This run uses the IHP SG13G2 PDK with a modified .lib file. The gates' delay, capacitance and power values were changed, so the results differ from those of the original IHP SG13G2. The other PDK files (.lef, .gds, wire RC) are unchanged.

**src/rtl/custom_axi_accum_engine.sv**
```systemverilog
// rtl/custom_axi_accum_engine.sv - iterative step accumulator; CUSTOM_AXI_ACCUM_OVF_ERR_EN enables overflow-to-ERROR
package custom_axi_ip_pkg;
    typedef enum logic [1:0] {
        IDLE  = 2'd0,
        BUSY  = 2'd1,
        DONE  = 2'd2,
        ERROR = 2'd3
    } status_e;
endpackage

module custom_axi_accum_engine
    import custom_axi_ip_pkg::*;
#(
    parameter int DATA_WIDTH = 32,
    parameter int STEP_WIDTH = 8,
    parameter int CNT_WIDTH  = 8
) (
    input  logic                       clk_i,
    input  logic                       rst_ni,
    custom_axi_accum_engine_if.slave   bus,
    output status_e                    status_o
);
    status_e               state_q, state_d;
    logic [DATA_WIDTH-1:0] acc_q, acc_d;
    logic [STEP_WIDTH-1:0] step_q, step_d;
    logic [CNT_WIDTH-1:0]  rem_q, rem_d;
    logic                  ready_q, ready_d;
    logic                  valid_q, valid_d;
    logic [DATA_WIDTH-1:0] sum_lo;
`ifdef CUSTOM_AXI_ACCUM_OVF_ERR_EN
    logic                  carry;

    assign {carry, sum_lo} = {1'b0, acc_q} + (DATA_WIDTH + 1)'(step_q);
`else
    assign sum_lo = acc_q + DATA_WIDTH'(step_q);
`endif

    always_comb begin
        state_d = state_q;
        acc_d   = acc_q;
        step_d  = step_q;
        rem_d   = rem_q;
        case (state_q)
            IDLE: begin
                if (bus.in_valid_i && ready_q) begin
                    acc_d   = bus.in_data_i;
                    step_d  = bus.in_step_i;
                    rem_d   = bus.in_count_i;
                    state_d = (bus.in_count_i == '0) ? DONE : BUSY;
                end
            end
            BUSY: begin
`ifdef CUSTOM_AXI_ACCUM_OVF_ERR_EN
                if (carry) begin
                    state_d = ERROR;
                end else begin
                    acc_d = sum_lo;
                    rem_d = rem_q - CNT_WIDTH'(1);
                    if (rem_q == CNT_WIDTH'(1)) state_d = DONE;
                end
`else
                acc_d = sum_lo;
                rem_d = rem_q - CNT_WIDTH'(1);
                if (rem_q == CNT_WIDTH'(1)) state_d = DONE;
`endif
            end
            DONE: begin
                if (bus.out_ready_i) state_d = IDLE;
            end
            ERROR: begin
                if (bus.err_clr_i) state_d = IDLE;
            end
            default: begin
`ifdef CUSTOM_AXI_ACCUM_OVF_ERR_EN
                state_d = ERROR;
`else
                state_d = IDLE;
`endif
            end
        endcase
        // Handshake flags track the next state so they change on the same edge as status_o.
        ready_d = (state_d == IDLE);
        valid_d = (state_d == DONE);
    end

    always_ff @(posedge clk_i or negedge rst_ni) begin
        if (!rst_ni) begin
            state_q <= IDLE;
            acc_q   <= '0;
            step_q  <= '0;
            rem_q   <= '0;
            ready_q <= 1'b0;
            valid_q <= 1'b0;
        end else begin
            state_q <= state_d;
            acc_q   <= acc_d;
            step_q  <= step_d;
            rem_q   <= rem_d;
            ready_q <= ready_d;
            valid_q <= valid_d;
        end
    end

    assign bus.in_ready_o  = ready_q;
    assign bus.out_valid_o = valid_q;
    assign bus.out_data_o  = acc_q;
    assign status_o        = state_q;
endmodule

```
**src/rtl/custom_axi_accum_engine_if.sv**
```systemverilog
// rtl/custom_axi_accum_engine_if.sv - request/result handshake bundle for the accumulate engine
interface custom_axi_accum_engine_if #(
    parameter int DATA_WIDTH = 32,
    parameter int STEP_WIDTH = 8,
    parameter int CNT_WIDTH  = 8
);
    logic                  in_valid_i;
    logic                  in_ready_o;
    logic [DATA_WIDTH-1:0] in_data_i;
    logic [STEP_WIDTH-1:0] in_step_i;
    logic [CNT_WIDTH-1:0]  in_count_i;
    logic                  out_valid_o;
    logic                  out_ready_i;
    logic [DATA_WIDTH-1:0] out_data_o;
    logic                  err_clr_i;

    modport master (
        output in_valid_i, in_data_i, in_step_i, in_count_i, out_ready_i, err_clr_i,
        input  in_ready_o, out_valid_o, out_data_o
    );

    modport slave (
        input  in_valid_i, in_data_i, in_step_i, in_count_i, out_ready_i, err_clr_i,
        output in_ready_o, out_valid_o, out_data_o
    );
endinterface

```
**src/flat_wrapper.sv**
```systemverilog
// flat-port wrapper written by rule: the top's interface ports become plain ports
module custom_axi_accum_engine_flat import custom_axi_ip_pkg::*;
#(
    parameter int DATA_WIDTH = 32,
    parameter int STEP_WIDTH = 8,
    parameter int CNT_WIDTH  = 8
)
  (clk_i, rst_ni, status_o, bus_in_valid_i, bus_in_data_i, bus_in_step_i, bus_in_count_i, bus_out_ready_i, bus_err_clr_i, bus_in_ready_o, bus_out_valid_o, bus_out_data_o);
  custom_axi_accum_engine_if #(.DATA_WIDTH(DATA_WIDTH), .STEP_WIDTH(STEP_WIDTH), .CNT_WIDTH(CNT_WIDTH)) bus_i ();
  input  logic clk_i;
  input  logic rst_ni;
  output status_e status_o;
  input wire logic [$bits(bus_i.in_valid_i)-1:0] bus_in_valid_i;
  input wire logic [$bits(bus_i.in_data_i)-1:0] bus_in_data_i;
  input wire logic [$bits(bus_i.in_step_i)-1:0] bus_in_step_i;
  input wire logic [$bits(bus_i.in_count_i)-1:0] bus_in_count_i;
  input wire logic [$bits(bus_i.out_ready_i)-1:0] bus_out_ready_i;
  input wire logic [$bits(bus_i.err_clr_i)-1:0] bus_err_clr_i;
  output wire logic [$bits(bus_i.in_ready_o)-1:0] bus_in_ready_o;
  output wire logic [$bits(bus_i.out_valid_o)-1:0] bus_out_valid_o;
  output wire logic [$bits(bus_i.out_data_o)-1:0] bus_out_data_o;
  assign bus_i.in_valid_i = bus_in_valid_i;
  assign bus_i.in_data_i = bus_in_data_i;
  assign bus_i.in_step_i = bus_in_step_i;
  assign bus_i.in_count_i = bus_in_count_i;
  assign bus_i.out_ready_i = bus_out_ready_i;
  assign bus_i.err_clr_i = bus_err_clr_i;
  assign bus_in_ready_o = bus_i.in_ready_o;
  assign bus_out_valid_o = bus_i.out_valid_o;
  assign bus_out_data_o = bus_i.out_data_o;
  custom_axi_accum_engine #(.DATA_WIDTH(DATA_WIDTH), .STEP_WIDTH(STEP_WIDTH), .CNT_WIDTH(CNT_WIDTH)) u_core (.clk_i(clk_i), .rst_ni(rst_ni), .bus(bus_i), .status_o(status_o));
endmodule
```
**config.mk**
```make
export PLATFORM = ihp-sg13g2
export DESIGN_NAME = custom_axi_accum_engine_flat
export DESIGN_NICKNAME = d
export VERILOG_FILES = /design/src/rtl/custom_axi_accum_engine.sv /design/src/rtl/custom_axi_accum_engine_if.sv /design/src/flat_wrapper.sv
export SDC_FILE = /design/constraint.sdc
export NUM_CORES = 1
export LEC_CHECK = 0
export ABC_AREA = 1
export BUFFER_PORTS_ARGS = -buffer_cell sg13g2_buf_4
export CORE_ASPECT_RATIO = 1.25
export CORE_UTILIZATION = 53
export DETAILED_ROUTE_END_ITERATION = 16
export LIB_FILES = /design/modified/sg13g2_stdcell_typ_1p20V_25C.lib
export PLACE_DENSITY_LB_ADDON = 0.08
export SYNTH_ARGS = -nofsm -noshare
export SYNTH_HDL_FRONTEND = slang
export SYNTH_SLANG_ARGS = --single-unit
```
**constraint.sdc**
```tcl
create_clock -name clk_i -period 4.78 [get_ports clk_i]
set_input_delay 0 -clock clk_i [delete_from_list [all_inputs] [get_ports clk_i]]
set_output_delay 0 -clock clk_i [all_outputs]
set_load 0.02 [all_outputs]
```
**ihp-sg13g2_excerpts/config.mk**
```make
# Some lines of ihp-sg13g2/config.mk
# The design's config.mk overrides what is set with ?=.
export DONT_USE_CELLS += \
sg13g2_lgcp_1 \
sg13g2_sighold \
sg13g2_slgcp_1 \
sg13g2_dfrbp_2
export IO_PLACER_V ?= Metal2
export IO_PLACER_H ?= Metal3
export MIN_ROUTING_LAYER    ?= Metal2
export MAX_ROUTING_LAYER    ?= Metal5
```
**ihp-sg13g2_excerpts/tech.lef**
```lef
# Some lines of ihp-sg13g2/lef/sg13g2_tech.lef
LAYER Metal2
  TYPE ROUTING ;
  DIRECTION VERTICAL ;
  PITCH 0.48 ;
  WIDTH 0.20 ;
END Metal2
LAYER Metal3
  TYPE ROUTING ;
  DIRECTION HORIZONTAL ;
  PITCH 0.42 ;
  WIDTH 0.20 ;
END Metal3
LAYER Metal4
  TYPE ROUTING ;
  DIRECTION VERTICAL ;
  PITCH 0.48 ;
  WIDTH 0.20 ;
END Metal4
LAYER Metal5
  TYPE ROUTING ;
  DIRECTION HORIZONTAL ;
  PITCH 0.42 ;
  WIDTH 0.20 ;
END Metal5
# Some lines of ihp-sg13g2/lef/sg13g2_stdcell.lef
SITE CoreSite
  CLASS CORE ;
  SIZE 0.48 BY 3.78 ;
END CoreSite
```
**ihp-sg13g2_excerpts/setRC.tcl**
```tcl
# Some lines of ihp-sg13g2/setRC.tcl
# Resistance in kohm and capacitance in pF, per um of wire. Final timing uses extracted values instead.
set_layer_rc -layer Metal2 -resistance 2.53519E-03 -capacitance 1.69121E-04
set_layer_rc -layer Metal3 -resistance 1.54329E-03 -capacitance 1.82832E-04
set_layer_rc -layer Metal4 -resistance 6.31424E-04 -capacitance 1.66454E-04
set_layer_rc -layer Metal5 -resistance 6.84051E-04 -capacitance 8.57431E-05
set_wire_rc -signal -resistance 2.07259E-03 -capacitance 1.73072E-04
set_wire_rc -clock -resistance 2.48603E-03 -capacitance 1.44812E-04
```
**ihp-sg13g2_excerpts/modified/cells.lib**
```liberty
/* modified .lib: these are not the original PDK's values */
/* An excerpt, not the whole library; the values are the modified ones that the flow read. It holds,
   for a selection of cell families, the type with the most instances after synthesis (run 1). Some
   cells of the worst setup path after synthesis (run 1) are included. Delay tables are given for
   some arcs of that path, cut to the rows and columns near its slews and loads. Of an arc's
   conditions, only those that set its delay on the path are kept. Further tables are examples, with
   their first few index points only. Other cells, attributes and tables are omitted. */
/* /design/modified/sg13g2_stdcell_typ_1p20V_25C.lib (modified) */
library (sg13g2_stdcell_typ_1p20V_25C) {
  delay_model : table_lookup;
  capacitive_load_unit (1,pf);
  leakage_power_unit : "1pW";
  time_unit : "1ns";
  voltage_unit : "1V";
  nom_voltage : 1.2;
  power_lut_template (POWER_7x7ds1) {
    variable_1 : input_transition_time;
    variable_2 : total_output_net_capacitance;
  }
  lu_table_template (TIMING_DELAY_7x7ds1) {
    variable_1 : input_net_transition;
    variable_2 : total_output_net_capacitance;
  }
  power_lut_template (passive_POWER_7x1ds1) {
    variable_1 : input_transition_time;
  }
  cell (sg13g2_a22oi_1) {
    area : 10.8486;
    cell_leakage_power : 126.367;
    pin (Y) {
      direction : "output";
      function : "!((A1*A2)+(B1*B2))";
      timing () {
        related_pin : "A1";
        timing_sense : negative_unate;
        timing_type : combinational;
        cell_rise (TIMING_DELAY_7x7ds1) {
          index_1 ("0.0186, 0.0966");
          index_2 ("0.001, 0.0234, 0.039");
          values ( \
            "0.109773, 0.376666, 0.559754", \
            "0.166517, 0.444278, 0.628123" \
          );
        }
      }
    }
    pin (A1) {
      direction : "input";
      capacitance : 0.00310361;
    }
    pin (A2) {
      direction : "input";
      capacitance : 0.00309569;
    }
    pin (B1) {
      direction : "input";
      capacitance : 0.00303787;
    }
    pin (B2) {
      direction : "input";
      capacitance : 0.00301539;
    }
  }
  cell (sg13g2_and2_1) {
    area : 9.072;
    cell_leakage_power : 114.216;
    pin (X) {
      direction : "output";
      function : "(A*B)";
      timing () {
        related_pin : "A";
        timing_sense : positive_unate;
        timing_type : combinational;
        cell_rise (TIMING_DELAY_7x7ds1) {
          index_1 ("0.0186, 0.0966, 0.174");
          index_2 ("0.001, 0.0234");
          values ( \
            "0.0835348, 0.170203", \
            "0.124094, 0.211989", \
            "0.15071, 0.239646" \
          );
        }
      }
    }
    pin (A) {
      direction : "input";
      capacitance : 0.00254256;
    }
    pin (B) {
      direction : "input";
      capacitance : 0.00253612;
    }
  }
  cell (sg13g2_buf_1) {
    area : 7.2576;
    cell_leakage_power : 113.627;
    pin (X) {
      direction : "output";
      function : "A";
      timing () {
        related_pin : "A";
        timing_sense : positive_unate;
        timing_type : combinational;
        cell_rise (TIMING_DELAY_7x7ds1) {
          index_1 ("0.0186, 0.0966, 0.174");
          index_2 ("0.001, 0.0234");
          values ( \
            "0.0899586, 0.20872", \
            "0.150183, 0.270103", \
            "0.187856, 0.30911" \
          );
        }
      }
    }
    pin (A) {
      direction : "input";
      capacitance : 0.00219549;
    }
  }
  cell (sg13g2_dfrbpq_1) {
    area : 48.9888;
    cell_leakage_power : 694.302;
    pin (Q) {
      direction : "output";
      function : "IQ";
      timing () {
        related_pin : "CLK";
        timing_sense : non_unate;
        timing_type : rising_edge;
        cell_rise (TIMING_DELAY_7x7ds1) {
          index_1 ("0.0186, 0.0966");
          index_2 ("0.001, 0.0234, 0.039");
          values ( \
            "0.214147, 0.303532, 0.362875", \
            "0.26562, 0.355792, 0.415294" \
          );
        }
      }
    }
    pin (CLK) {
      direction : "input";
      capacitance : 0.00290816;
      internal_power () {
        rise_power (passive_POWER_7x1ds1) {
          index_1 ("0.0186, 0.0966, 0.174");
          values ( \
            "0.0177853, 0.0171634, 0.0172059" \
          );
        }
      }
    }
    pin (D) {
      direction : "input";
      capacitance : 0.0014906;
    }
    pin (RESET_B) {
      direction : "input";
      capacitance : 0.00534099;
    }
    ff (IQ,IQN) {
      clear : "RESET_B'";
      clocked_on : "CLK";
      next_state : "D";
    }
  }
  cell (sg13g2_inv_1) {
    area : 5.4432;
    cell_leakage_power : 99.5451;
    pin (Y) {
      direction : "output";
      function : "!(A)";
      timing () {
        related_pin : "A";
        timing_sense : negative_unate;
        timing_type : combinational;
        cell_rise (TIMING_DELAY_7x7ds1) {
          index_1 ("0.0966, 0.174, 0.3294");
          index_2 ("0.001, 0.0234");
          values ( \
            "0.0589534, 0.188521", \
            "0.0731998, 0.238324", \
            "0.090946, 0.315369" \
          );
        }
      }
    }
    pin (A) {
      direction : "input";
      capacitance : 0.00375636;
    }
  }
  cell (sg13g2_mux2_1) {
    area : 18.144;
    cell_leakage_power : 347.338;
    pin (X) {
      direction : "output";
      function : "(!S*A0)+(S*A1)";
      timing () {
        related_pin : "A0";
        timing_sense : positive_unate;
        timing_type : combinational;
        cell_rise (TIMING_DELAY_7x7ds1) {
          index_1 ("0.0186, 0.0966, 0.174");
          index_2 ("0.001, 0.0234");
          values ( \
            "0.0894269, 0.169364", \
            "0.129626, 0.209939", \
            "0.156981, 0.238305" \
          );
        }
      }
    }
    pin (A0) {
      direction : "input";
      capacitance : 0.00264152;
    }
    pin (A1) {
      direction : "input";
      capacitance : 0.00274038;
    }
    pin (S) {
      direction : "input";
      capacitance : 0.00479779;
    }
  }
  cell (sg13g2_nand2_1) {
    area : 7.2576;
    cell_leakage_power : 131.618;
    pin (Y) {
      direction : "output";
      function : "!(A*B)";
      internal_power () {
        related_pin : "B";
        rise_power (POWER_7x7ds1) {
          index_1 ("0.0186, 0.0966");
          index_2 ("0.001, 0.0234");
          values ( \
            "0.00358694, 0.00385824", \
            "0.00330642, 0.00360792" \
          );
        }
      }
    }
    pin (A) {
      direction : "input";
      capacitance : 0.00372285;
    }
    pin (B) {
      direction : "input";
      capacitance : 0.00384177;
    }
  }
  cell (sg13g2_nand3_1) {
    area : 9.072;
    pin (Y) {
      direction : "output";
      function : "!(A*B*C)";
      timing () {
        related_pin : "A";
        timing_sense : negative_unate;
        timing_type : combinational;
        cell_rise (TIMING_DELAY_7x7ds1) {
          index_1 ("0.0966, 0.174");
          index_2 ("0.001, 0.0234");
          values ( \
            "0.0635895, 0.170755", \
            "0.0787448, 0.214815" \
          );
        }
        cell_fall (TIMING_DELAY_7x7ds1) {
          index_1 ("0.0186, 0.0966, 0.174, 0.3294");
          index_2 ("0.001, 0.0234");
          values ( \
            "0.0566692, 0.232513", \
            "0.0895526, 0.280034", \
            "0.110467, 0.325504", \
            "0.139508, 0.401457" \
          );
        }
      }
    }
    pin (A) {
      direction : "input";
      capacitance : 0.0037149;
    }
    pin (B) {
      direction : "input";
      capacitance : 0.00388224;
    }
    pin (C) {
      direction : "input";
      capacitance : 0.00384313;
    }
  }
  cell (sg13g2_nor2_1) {
    area : 7.2576;
    cell_leakage_power : 142.628;
    pin (Y) {
      direction : "output";
      function : "!(A+B)";
    }
    pin (A) {
      direction : "input";
      capacitance : 0.00364882;
    }
    pin (B) {
      direction : "input";
      capacitance : 0.00350287;
    }
  }
  cell (sg13g2_nor3_2) {
    area : 16.3296;
    pin (Y) {
      direction : "output";
      function : "!(A+B+C)";
      timing () {
        related_pin : "C";
        timing_sense : negative_unate;
        timing_type : combinational;
        cell_rise (TIMING_DELAY_7x7ds1) {
          index_1 ("0.174, 0.3294, 0.6408");
          index_2 ("0.001, 0.0468");
          values ( \
            "0.104739, 0.39181", \
            "0.129235, 0.46601", \
            "0.164635, 0.587385" \
          );
        }
      }
    }
    pin (A) {
      direction : "input";
      capacitance : 0.00691163;
    }
    pin (B) {
      direction : "input";
      capacitance : 0.00690216;
    }
    pin (C) {
      direction : "input";
      capacitance : 0.00668622;
    }
  }
  cell (sg13g2_o21ai_1) {
    area : 9.072;
    cell_leakage_power : 135.505;
    pin (Y) {
      direction : "output";
      function : "!((A1+A2)*B1)";
      timing () {
        related_pin : "A1";
        timing_sense : negative_unate;
        timing_type : combinational;
        cell_rise (TIMING_DELAY_7x7ds1) {
          index_1 ("0.0186, 0.0966");
          index_2 ("0.001, 0.0234, 0.039");
          values ( \
            "0.0808782, 0.270589, 0.400491", \
            "0.115371, 0.309799, 0.440043" \
          );
        }
      }
      internal_power () {
        related_pin : "B1";
        rise_power (POWER_7x7ds1) {
          index_1 ("0.0186, 0.0966, 0.174");
          index_2 ("0.001, 0.0234");
          values ( \
            "0.00205411, 0.00267701", \
            "0.00186809, 0.00239073", \
            "0.00204793, 0.00221528" \
          );
        }
      }
    }
    pin (A1) {
      direction : "input";
      capacitance : 0.00397843;
    }
    pin (A2) {
      direction : "input";
      capacitance : 0.00394191;
    }
    pin (B1) {
      direction : "input";
      capacitance : 0.00378736;
    }
  }
  cell (sg13g2_xor2_1) {
    area : 14.5152;
    cell_leakage_power : 221.78;
    pin (X) {
      direction : "output";
      function : "(A^B)";
      timing () {
        related_pin : "B";
        timing_sense : positive_unate;
        timing_type : combinational;
        when : "!A";
        cell_rise (TIMING_DELAY_7x7ds1) {
          index_1 ("0.174, 0.3294");
          index_2 ("0.001, 0.0234, 0.039");
          values ( \
            "0.238365, 0.482841, 0.650416", \
            "0.29715, 0.542227, 0.710202" \
          );
        }
      }
    }
    pin (A) {
      direction : "input";
      capacitance : 0.00505584;
    }
    pin (B) {
      direction : "input";
      capacitance : 0.00451934;
    }
  }
}
```
(results with the modified .lib)
### Cells and area after synthesis (run 1), for the excerpt's cell types

Cells by type
* nand2_1: count 72, total area 522.5 sq um
* dfrbpq_1: count 52, total area 2547.4 sq um
* inv_1: count 40, total area 217.7 sq um
* o21ai_1: count 35, total area 317.5 sq um
* nor2_1: count 34, total area 246.8 sq um
* nand3_1: count 30, total area 272.2 sq um
* a22oi_1: count 29, total area 314.6 sq um
* buf_1: count 12, total area 87.1 sq um
* xor2_1: count 6, total area 87.1 sq um
* mux2_1: count 4, total area 72.6 sq um
* nor3_2: count 3, total area 49.0 sq um
* and2_1: count 3, total area 27.2 sq um
* types not in the excerpt (14): count 60, total area 629.6 sq um
* all cells: count 380, total area 5391.3 sq um

### Slew, load and delay along the worst setup path after synthesis (run 1)

OpenSTA, ideal clock, no wires.

* kind: register to register
* launch clock arrival: 0.0000 ns

Arc by arc
* dfrbpq_1: timing arc CLK->Q, edge in and out rise->rise, slew at the input 0.0000 ns, output load 0.0317 pF, cell delay 0.3226 ns, arrival at the output 0.3226 ns
* xor2_1: timing arc B->X, edge in and out rise->rise, slew at the input 0.1867 ns, output load 0.0090 pF, cell delay 0.3302 ns, arrival at the output 0.6527 ns
* nand2_1: timing arc B->Y, edge in and out rise->fall, slew at the input 0.2008 ns, output load 0.0073 pF, cell delay 0.1463 ns, arrival at the output 0.7990 ns
* nand3_1: timing arc A->Y, edge in and out fall->rise, slew at the input 0.0969 ns, output load 0.0075 pF, cell delay 0.0950 ns, arrival at the output 0.8940 ns
* nand3_1: timing arc A->Y, edge in and out rise->fall, slew at the input 0.0818 ns, output load 0.0108 pF, cell delay 0.1651 ns, arrival at the output 1.0591 ns
* nand2_2: timing arc A->Y, edge in and out fall->rise, slew at the input 0.1530 ns, output load 0.0075 pF, cell delay 0.0786 ns, arrival at the output 1.1377 ns
* nand3_1: timing arc A->Y, edge in and out rise->fall, slew at the input 0.0640 ns, output load 0.0108 pF, cell delay 0.1563 ns, arrival at the output 1.2940 ns
* nand2_2: timing arc A->Y, edge in and out fall->rise, slew at the input 0.1611 ns, output load 0.0151 pF, cell delay 0.1038 ns, arrival at the output 1.3979 ns
* nand3_1: timing arc A->Y, edge in and out rise->fall, slew at the input 0.0972 ns, output load 0.0139 pF, cell delay 0.1995 ns, arrival at the output 1.5974 ns
* nor3_2: timing arc C->Y, edge in and out fall->rise, slew at the input 0.1984 ns, output load 0.0079 pF, cell delay 0.1532 ns, arrival at the output 1.7505 ns
* nand3_1: timing arc A->Y, edge in and out rise->fall, slew at the input 0.1390 ns, output load 0.0138 pF, cell delay 0.2177 ns, arrival at the output 1.9682 ns
* nor3_2: timing arc C->Y, edge in and out fall->rise, slew at the input 0.1986 ns, output load 0.0147 pF, cell delay 0.1971 ns, arrival at the output 2.1653 ns
* nand3_1: timing arc A->Y, edge in and out rise->fall, slew at the input 0.1873 ns, output load 0.0124 pF, cell delay 0.2248 ns, arrival at the output 2.3901 ns
* nor2_1: timing arc B->Y, edge in and out fall->rise, slew at the input 0.1905 ns, output load 0.0151 pF, cell delay 0.2246 ns, arrival at the output 2.6147 ns
* nand2_2: timing arc A->Y, edge in and out rise->fall, slew at the input 0.2039 ns, output load 0.0173 pF, cell delay 0.1525 ns, arrival at the output 2.7672 ns
* inv_1: timing arc A->Y, edge in and out fall->rise, slew at the input 0.1186 ns, output load 0.0066 pF, cell delay 0.0978 ns, arrival at the output 2.8650 ns
* nor2_1: timing arc B->Y, edge in and out rise->fall, slew at the input 0.0787 ns, output load 0.0034 pF, cell delay 0.0573 ns, arrival at the output 2.9223 ns
* nor3_1: timing arc C->Y, edge in and out fall->rise, slew at the input 0.0672 ns, output load 0.0029 pF, cell delay 0.1101 ns, arrival at the output 3.0324 ns
* nand2b_1: timing arc A_N->Y, edge in and out rise->rise, slew at the input 0.1142 ns, output load 0.0015 pF, cell delay 0.1182 ns, arrival at the output 3.1506 ns

* arrival time: 3.1506 ns
* data required time: 4.6005 ns
* slack: 1.4498 ns

(results with the modified .lib)
==> results of run 1 <==
## where the power goes
group / switching [mW] / internal [mW] / total [mW]
clock: 0.0994 / 0.128 / 0.227
sequential: 0.124 / 1.38 / 1.50
combinational: 0.486 / 0.634 / 1.12
## cell families after synthesis
| family | after synthesis | share of synthesized area |
|---|---|---|
| mux | 5 | 0.01716 |
| xor+xnor | 11 | 0.02962 |
| simple gates | 180 | 0.2756 |
| compound gates | 78 | 0.1442 |
| flops | 52 | 0.4725 |
| buf+inv | 54 | 0.06091 |
## layer usage
metal | up-vias | GRT usage | part of all wire | wire length (microns)
Metal5 | - | 0 | 0 | 0
Metal4 | 0 | 0.001294 | 0.041 | 499
Metal2 | 1348 | 0.2648 | 0.56 | 6835
Metal3 | 91 | 0.1283 | 0.40 | 4892
Metal1 | 1627 | - | - | -
## area by class of cell
cell class                 instances  area, sq um
sequential                        52         2547
multi-input combinational        274         2517
timing repair buffer             160         2210
fill                             442         2181
inverter                          40        217.7
clock buffer                      13        166.9
## cell usage after synthesis (4+ instances only)
library cell and n:
buf_1 12, nor2_1 34, nand2_1 72, nor2b_1 5, a21o_1 5, xnor2_1 5
dfrbpq_1 52, xor2_1 6, nor3_1 10, inv_1 40, nand2b_1 11, a22oi_1 29
nand2_2 5, o21ai_1 35, nand3_1 30, a21oi_1 9, mux2_1 4
## through the flow
step	hold slack (ns)	instances	power, mW
floorplan	0.1329	380	2.233
global placement	0.2600	481	2.595
detailed placement	0.2645	481	2.611
CTS	0.02725	539	2.858
global route	0.01454	539	2.986
finish	0.05334	539	2.851
## state kept, by name (all words and copies together) (netlist names)
signal and count:
u_core.bus.out_valid_o 1, u_core.status_o 2, u_core.bus.out_data_o 32, u_core.step_q 8, u_core.bus.in_ready_o 1, u_core.rem_q 8
## timing repair
action                                 CTS  global route
hold buffers                            45             0
endpoints found under the hold margin   47             0
resized for setup                        0             0
## path summary, 6_finish.rpt
check                                    startpoint                   endpoint  cells after the start
min                                bus_in_data_i[3]   u_core.bus.out_data_o[3]                      4
max                        u_core.bus.out_data_o[0]  u_core.bus.out_data_o[31]                     20
max reg2reg                u_core.bus.out_data_o[0]  u_core.bus.out_data_o[31]                     20
min reg2reg                         u_core.rem_q[6]            u_core.rem_q[6]                      2
min in group asynchronous                    rst_ni            u_core.rem_q[5]                      2
max in group asynchronous                    rst_ni  u_core.bus.out_data_o[15]                      4
## critical path, cell delays in order (launching register included)
cell      delay [ns]
dfrbpq_1        0.36
nand2_2         0.14
o21ai_1         0.19
nand2_1         0.14
nand3_1         0.10
nand3_1         0.18
nand2_2         0.08
nand3_1         0.17
nand2_2         0.12
nand3_1         0.22
nor3_2          0.17
nand3_1         0.25
nor3_2          0.24
nand3_1         0.29
nor3_2          0.17
buf_1           0.42
nand2_2         0.15
nand2_1         0.08
nand3_1         0.10
nand2_1         0.08
nand2_1         0.07
==> impl_metrics.py, run 1 <==
metrics = {
    "run_status": {
        "outcome": "completed",
    },
    "placement": {
        "gp_congestion": 0.5088,
        "hpwl_mm": 9.141,
        "post-place-ws_ns": 0.9608,
        "numPortBuffers": 88,
        "dpl_cell_area_sq_mm": 0.006757,
    },
    "setup_path": {
        "cp_max_fo": 8,
        "crit_arrival_ns": 4.18,
        "end_kind": "flop",
        "start_kind": "flop",
        "crit_type": "flop to flop",
        "crit_required_ns": 5.08,
        "r2r_setup_slack_ns": 0.90,
    },
    "cells_and_area": {
        "final_cell_mix": "buf_4 (97), nand2_1 (72), dfrbpq_1 (52)",
        "drive_above_1_share": 0.2078,
        "diodes": 0,
        "syn_to_final_growth_pct": 42.03,
        "fin_area_sq_mm": 0.007659,
        "utilization": 0.7784,
        "nNetsFinal": 590,
        "final_common_cell": "buf_4",
    },
    "clocking": {
        "cts_tree": "built",
        "numCtsBuffers": 9,
        "cts.sinks": 52,
        "clock-root-buffer": "buf_4",
        "cts_setup_buffers": 0,
        "clkTransAtPathRegs_ns": 0.10,
        "cts_max_level": 3,
        "cts_buffer_depth": 2,
        "clk_latency_ns": 0.45,
    },
    "floorplan": {
        "initial_core_util": 0.5480,
        "die_area_sq_mm": 0.01850,
        "die_h_microns": 147.8,
        "io_pins": 89,
        "taps": 0,
        "die-width_microns": 125.2,
        "core-area_sq_mm": 0.009839,
        "rows": 29,
    },
    "pwr": {
        "p_leak_nw": 231.6,
        "power_density_mw_per_mm2": 372.3,
        "ir_drop_mv": 4.017,
    },
    "sta": {
        "rsz0062_at_grt": "false",
        "tns_ns": 0,
        "max_freq_mhz": 257.8,
        "setup_violations": 0,
        "setup_ws_ns": 0.9012,
        "slew_headroom": 0.7695,
        "final_max_slew_viol_count": 0,
        "hold_violations": 0,
        "worst_slew_pin_slew_ns": 0.5781,
        "drv_fanout": 0,
        "period_needed_ns": 3.879,
        "fin_crit_sh": 0.8115,
        "fin_skew_ns": 0.004234,
    },
    "global_routing": {
        "grt_pass1_wl_mm": 19.79,
        "grt_start_max_net_pins": 9,
        "grt_antenna_before_repair": 0,
        "grt_overflow_total": 0,
        "grt_pass1_vias": 3035,
        "grt_usage": 0.09404,
    },
    "synthesis": {
        "yosys_register_bits": 52,
        "synth.area.top_cells": "dfrbpq_1 (47%), nand2_1 (9.7%), o21ai_1 (5.9%)",
        "synth_top_area_frac": 0.4725,
        "yosys.area.top_type": "dfrbpq_1",
        "netlist_area_sq_mm": 0.005392,
        "synthFlopType": "dfrbpq_1",
        "synth_warnings": 1,
        "synth.avg_cell_area_sq_um": 14.19,
        "synthCells": 380,
        "yosysUniqueCellTypes": 26,
        "synth_nets": 433,
        "yosysSeqAreaShare": 0.4725,
    },
    "detailed_routing": {
        "firstDrtPassIters": 4,
        "antenna_left": 0,
        "routedWlPerCell_microns": 22.68,
        "initialDrtViolationCount": 144,
        "viasPerCell": 5.688,
        "drc_errors": 0,
        "drt_wl_total_mm": 12.23,
        "vias": 3066,
    },
    "run": {
        "max-cap-violations": 0,
    },
    "min_path": {
        "hold_path_class": "primary input to flop",
    },
}
Power figures use the tool's default switching activity.
==> inputs of run 2 (changes only) <==
Clock period 4.78 ns to 4 ns, I/O delays scaled along.
(results with the modified .lib)
==> run 2 against run 1 <==
  * Cell count increased by 1.5%
  * First-iteration DRC count increased by 87%
  * Power grew 20%
  * Maximum frequency up 3.7%
  * Sequential power up 20%
  * Die area is the same
  * Setup slack got worse by 0.64 ns
  * Wire length is 5.1% higher
  * Core utilization up 0.81 points
  * Register-to-register slack got worse by 0.64 ns
  * Final area rose by 1.0%
  * Combinational power increased by 21%
==> impl_metrics.py, run 2 (synthesized netlist as in run 1, its figures left out) <==
metrics = {
    "setup_path": {
        "endpoint": "u_core.bus.out_data_o[20]",
        "worstReg2RegStart": "u_core.bus.out_data_o[0]",
        "r2r_setup_slack_ns": 0.26,
        "r2r_cells": 18,
        "end_kind": "flop",
        "crit_required_ns": 4.29,
        "timing.critical_path.from": "u_core.bus.out_data_o[0]",
        "r2r_end": "u_core.bus.out_data_o[20]",
        "crit_chain": "nand2_2, o21ai_1, nand2_1, nand3_1, nand3_1, nand2_2, nand3_1, nand2_2, nand3_1, nor3_2, nand3_1, nor3_2, buf_1, nand2_1, inv_1, nand4_1, xor2_1, o21ai_1",
        "path_buf_inv": 2,
        "crit_type": "flop to flop",
        "crit_top_cell": "nand3_1",
        "cp_top_family": "simple AND/OR/NAND/NOR gates",
        "start_kind": "flop",
        "cp_max_fo": 4,
        "max_stage_delay_ns": 0.35,
        "worstSetupPathDepth": 18,
        "crit_arrival_ns": 4.03,
        "crit_slowest_cell": "dfrbpq_1",
    },
    "pwr": {
        "p_sw_mw": 0.8678,
        "finalPower_mw": 3.435,
        "internal_power_mw": 2.567,
        "p_sw_frac": 0.2526,
        "power_frac_seq": 0.525,
        "comb_power_share": 0.396,
        "ir_drop_mv": 4.775,
        "power_density_mw_per_mm2": 443.9,
        "p_leak_nw": 231.7,
        "p_clk_frac": 0.079,
    },
    "placement": {
        "dpl_cell_area_sq_mm": 0.006780,
        "post-place-ws_ns": 0.2150,
        "hpwl_mm": 9.507,
        "gp_congestion": 0.5078,
        "numPortBuffers": 88,
    },
    "global_routing": {
        "grt_overflow_total": 0,
        "grt_antenna_before_repair": 0,
        "grt_pass1_wl_mm": 20.30,
        "grt_start_max_net_pins": 9,
        "grt_pass1_vias": 3063,
        "grt_usage": 0.09776,
    },
    "floorplan": {
        "taps": 0,
        "io_pins": 89,
        "core-area_sq_mm": 0.009839,
        "rows": 29,
        "die_h_microns": 147.8,
        "initial_core_util": 0.5480,
        "die_area_sq_mm": 0.01850,
        "die-width_microns": 125.2,
    },
    "detailed_routing": {
        "drt_wl_total_mm": 12.86,
        "antenna_left": 0,
        "routedWlPerCell_microns": 23.50,
        "viasPerCell": 5.693,
        "wl_metal4_microns": 541,
        "metal3WireLength_mm": 4.925,
        "topRoutingLayerUsed": "Metal4",
        "vias": 3114,
        "drc_errors": 0,
        "drt-metal2-wl_mm": 7.388,
        "firstDrtPassIters": 4,
        "initialDrtViolationCount": 269,
    },
    "cells_and_area": {
        "final_common_cell": "buf_4",
        "diodes": 0,
        "utilization": 0.7865,
        "drive_above_1_share": 0.2102,
        "largest_reg_flops": 32,
        "nNetsFinal": 598,
        "fin_area_sq_mm": 0.007738,
        "final_cell_mix": "buf_4 (97), nand2_1 (72), dfrbpq_1 (52)",
        "syn_to_final_growth_pct": 43.51,
    },
    "sta": {
        "setup_violations": 0,
        "slew_headroom": 0.8206,
        "hold_violations": 0,
        "worst_slew_pin_slew_ns": 0.4499,
        "setup_ws_ns": 0.2583,
        "final_max_slew_viol_count": 0,
        "period_needed_ns": 3.742,
        "max_freq_mhz": 267.3,
        "fin_skew_ns": 0.01032,
        "drv_fanout": 0,
        "fin_crit_sh": 0.9354,
    },
    "clocking": {
        "clock-root-buffer": "buf_4",
        "numCtsBuffers": 9,
        "clk_latency_ns": 0.47,
        "cts_buffer_depth": 2,
        "cts_max_level": 3,
        "clkTransAtPathRegs_ns": 0.10,
        "cts_tree": "built",
        "cts.sinks": 52,
    },
    "run": {
        "max-cap-violations": 0,
    },
    "run_status": {
        "outcome": "completed",
    },
    "min_path": {
        "hold_path_class": "primary input to flop",
    },
}
-- run 2: changes by cell type in the layout (fill, tap and decap cells not counted) --
| cell | before | now |
|---|---|---|
| nor2_2 | 1 | 2 |
| buf_1 | 26 | 32 |
| nor2_1 | 34 | 33 |
| buf_8 | 0 | 1 |
| buf_2 | 5 | 6 |
-- run 2: worst min path at each step --
| stage | start | to | slack (ns) | depth (start not counted) |
|---|---|---|---|---|
| floorplan | rst_ni | u_core.bus.in_ready_o | 0.13 | 0 |
| finish | bus_in_data_i[5] | u_core.bus.out_data_o[5] | 0.04 | 4 |
| global placement | bus_in_step_i[4] | u_core.step_q[4] | 0.26 | 3 |
| detailed placement | bus_in_step_i[4] | u_core.step_q[4] | 0.27 | 3 |
| CTS | bus_in_data_i[5] | u_core.bus.out_data_o[5] | 0.02 | 4 |
| global route | bus_in_data_i[3] | u_core.bus.out_data_o[3] | 0.004 | 4 |
-- run 2: worst register-to-register path: stages (launching register included) --
cell      delay (ns)
dfrbpq_1        0.35
nand2_2         0.13
o21ai_1         0.22
nand2_1         0.16
nand3_1         0.11
nand3_1         0.19
nand2_2         0.09
nand3_1         0.18
nand2_2         0.12
nand3_1         0.23
nor3_2          0.17
nand3_1         0.26
nor3_2          0.19
buf_1           0.24
nand2_1         0.17
inv_1           0.13
nand4_1         0.21
xor2_1          0.29
o21ai_1         0.13
-- run 2: final cells by class --
| type | instances | area (sq um) |
|---|---|---|
| clock buffer | 13 | 166.9 |
| timing repair buffer | 168 | 2286 |
| fill | 413 | 2101 |
| inverter | 40 | 217.7 |
| multi-input combinational | 274 | 2520 |
| sequential | 52 | 2547 |
-- run 2: repair_timing --
action / CTS / global route
gates resized for setup: 0 / 4
hold buffers: 45 / 0
endpoints found under the setup margin: 0 / 9
endpoints found under the hold margin: 48 / 0
setup buffers: 0 / 5
-- run 2: metal layers --
metal	vias up	global-route usage
Metal3	80	0.1272
Metal1	1640	-
Metal2	1394	0.2800
Metal4	0	0.004917
Metal5	-	0
-- run 2: power by group through the flow --
stage / clock network (mW) / registers, mW / logic, mW
final: 0.270 / 1.80 / 1.36
after global routing: 0.297 / 1.83 / 1.47
after CTS: 0.273 / 1.80 / 1.35
after detailed placement: 0 / 1.83 / 1.30
after global placement: 0 / 1.82 / 1.28
after floorplan: 0 / 1.88 / 0.794
-- run 2: per-stage QoR --
step,hold WS [ns],setup TNS [ns],cells
global route,0.003966,-0.07257,547
floorplan,0.1329,0,380
global placement,0.2607,0,484
CTS,0.01955,0,542
detailed placement,0.2670,0,484
finish,0.03633,0,547
==> inputs of run 3 (changes only) <==
Settings changed: RECOVER_POWER set to 100.
(results with the modified .lib)
==> run 3 against run 2 <==
  * Setup slack gained 0.013 ns
  * Cell count is the same
  * Wire length is essentially flat
  * Power shrank 4.1%
  * Core utilization shrank 2.8 points
  * Hold slack is essentially flat
  * Sequential share of layout area grew 1.2 points
  * Critical path depth is the same
  * Largest cell class unchanged
==> impl_metrics.py, run 3 (synthesized netlist as in run 1, its figures left out) <==
metrics = {
    "run_status": {
        "outcome": "completed",
    },
    "cells_and_area": {
        "final_cell_mix": "nand2_1 (72), buf_1 (71), buf_4 (60)",
        "utilization": 0.7588,
        "drive_above_1_share": 0.1389,
        "largest_reg_flops": 32,
        "final_cell_count_no_fill": 547,
        "syn_to_final_growth_pct": 38.46,
        "final_common_cell": "nand2_1",
        "nNetsFinal": 598,
        "diodes": 0,
        "fin_area_sq_mm": 0.007466,
    },
    "setup_path": {
        "worstReg2RegStart": "u_core.bus.out_data_o[0]",
        "timing.critical_path.from": "u_core.bus.out_data_o[0]",
        "cp_max_fo": 4,
        "start_kind": "flop",
        "crit_type": "flop to flop",
        "crit_arrival_ns": 4.02,
        "end_kind": "flop",
        "crit_required_ns": 4.29,
    },
    "placement": {
        "gp_congestion": 0.5078,
        "dpl_cell_area_sq_mm": 0.006780,
        "hpwl_mm": 9.507,
        "post-place-ws_ns": 0.2150,
        "placedCellCount": 484,
        "numPortBuffers": 88,
    },
    "detailed_routing": {
        "drt_wl_total_mm": 12.85,
        "drc_errors": 0,
        "antenna_left": 0,
        "viasPerCell": 5.731,
        "initialDrtViolationCount": 227,
        "vias": 3135,
        "firstDrtPassIters": 4,
        "routedWlPerCell_microns": 23.48,
    },
    "clocking": {
        "clock-root-buffer": "buf_4",
        "cts_buffer_depth": 2,
        "numCtsBuffers": 9,
        "cts.sinks": 52,
        "cts_tree": "built",
        "cts_max_level": 3,
        "clkTransAtPathRegs_ns": 0.10,
        "clk_latency_ns": 0.47,
    },
    "pwr": {
        "finalPower_mw": 3.295,
        "power_density_mw_per_mm2": 441.3,
        "p_leak_nw": 240.2,
        "ir_drop_mv": 5.916,
    },
    "global_routing": {
        "grt_overflow_total": 0,
        "grt_pass1_vias": 3063,
        "grt_usage": 0.09776,
        "grt_pass1_wl_mm": 20.30,
        "grt_antenna_before_repair": 0,
        "grt_start_max_net_pins": 9,
    },
    "sta": {
        "fin_crit_sh": 0.9323,
        "drv_fanout": 0,
        "fin_skew_ns": 0.01122,
        "max_freq_mhz": 268.2,
        "tns_ns": 0,
        "slew_headroom": 0.8200,
        "setup_violations": 0,
        "hold_violations": 0,
        "period_needed_ns": 3.729,
        "final_max_slew_viol_count": 0,
        "setup_ws_ns": 0.2708,
        "worst_slew_pin_slew_ns": 0.4514,
        "holdWs_ns": 0.03612,
    },
    "floorplan": {
        "initial_core_util": 0.5480,
        "rows": 29,
        "taps": 0,
        "die-width_microns": 125.2,
        "die_area_sq_mm": 0.01850,
        "io_pins": 89,
        "die_h_microns": 147.8,
        "core-area_sq_mm": 0.009839,
    },
    "run": {
        "max-cap-violations": 0,
    },
    "min_path": {
        "hold_path_class": "primary input to flop",
        "hp-start": "bus_in_data_i[5]",
    },
}
-- run 3: cell types whose count changed in the layout (fill, tap and decap cells not counted) --
cell   change
buf_1     +39
buf_2      -2
buf_4     -37
-- run 3: worst paths after layout --
check,to,depth (start not counted),slack (ns)
setup / recovery,u_core.bus.out_data_o[20],18,0.27
hold / removal,u_core.bus.out_data_o[5],4,0.04
setup reg to reg,u_core.bus.out_data_o[20],18,0.27
hold reg to reg,u_core.rem_q[6],2,0.47
max in group asynchronous,u_core.bus.out_data_o[12],5,1.77
min in group asynchronous,u_core.rem_q[4],2,0.75
-- run 3: repair_timing --
| item | in CTS | in global routing |
|---|---|---|
| hold buffers | 45 | 0 |
| setup buffers | 0 | 5 |
| setup endpoints to repair | 0 | 9 |
| endpoints found under the hold margin | 48 | 0 |
| resized for setup | 0 | 4 |
-- run 3: final cells by class --
cell class                 count  area (sq um)
sequential                    52          2547
fill                         443          2373
clock buffer                  13         166.9
multi-input combinational    274          2520
inverter                      40         217.7
timing repair buffer         168          2014
-- run 3: layer usage --
metal	routed length (microns)	GRT usage	vias to the layer above
Metal3	4897	0.1272	90
Metal1	-	-	1643
Metal5	12	0	-
Metal4	512	0.004917	2
Metal2	7424	0.2800	1400
-- run 3: report_power, final --
group	total (mW)	internal [mW]	switching, mW
Clock	0.269	0.153	0.116
Combinational	1.23	0.632	0.598
Sequential	1.80	1.65	0.147
-- run 3: critical path, cell delays in order (launching register included) --
cell and delay (ns):
dfrbpq_1 0.35, nand2_2 0.13, o21ai_1 0.22, nand2_1 0.16, nand3_1 0.11, nand3_1 0.19
nand2_2 0.09, nand3_1 0.18, nand2_2 0.12, nand3_1 0.23, nor3_2 0.17, nand3_1 0.26
nor3_2 0.19, buf_1 0.24, nand2_1 0.17, inv_1 0.12, nand4_1 0.22, xor2_1 0.29
o21ai_1 0.14
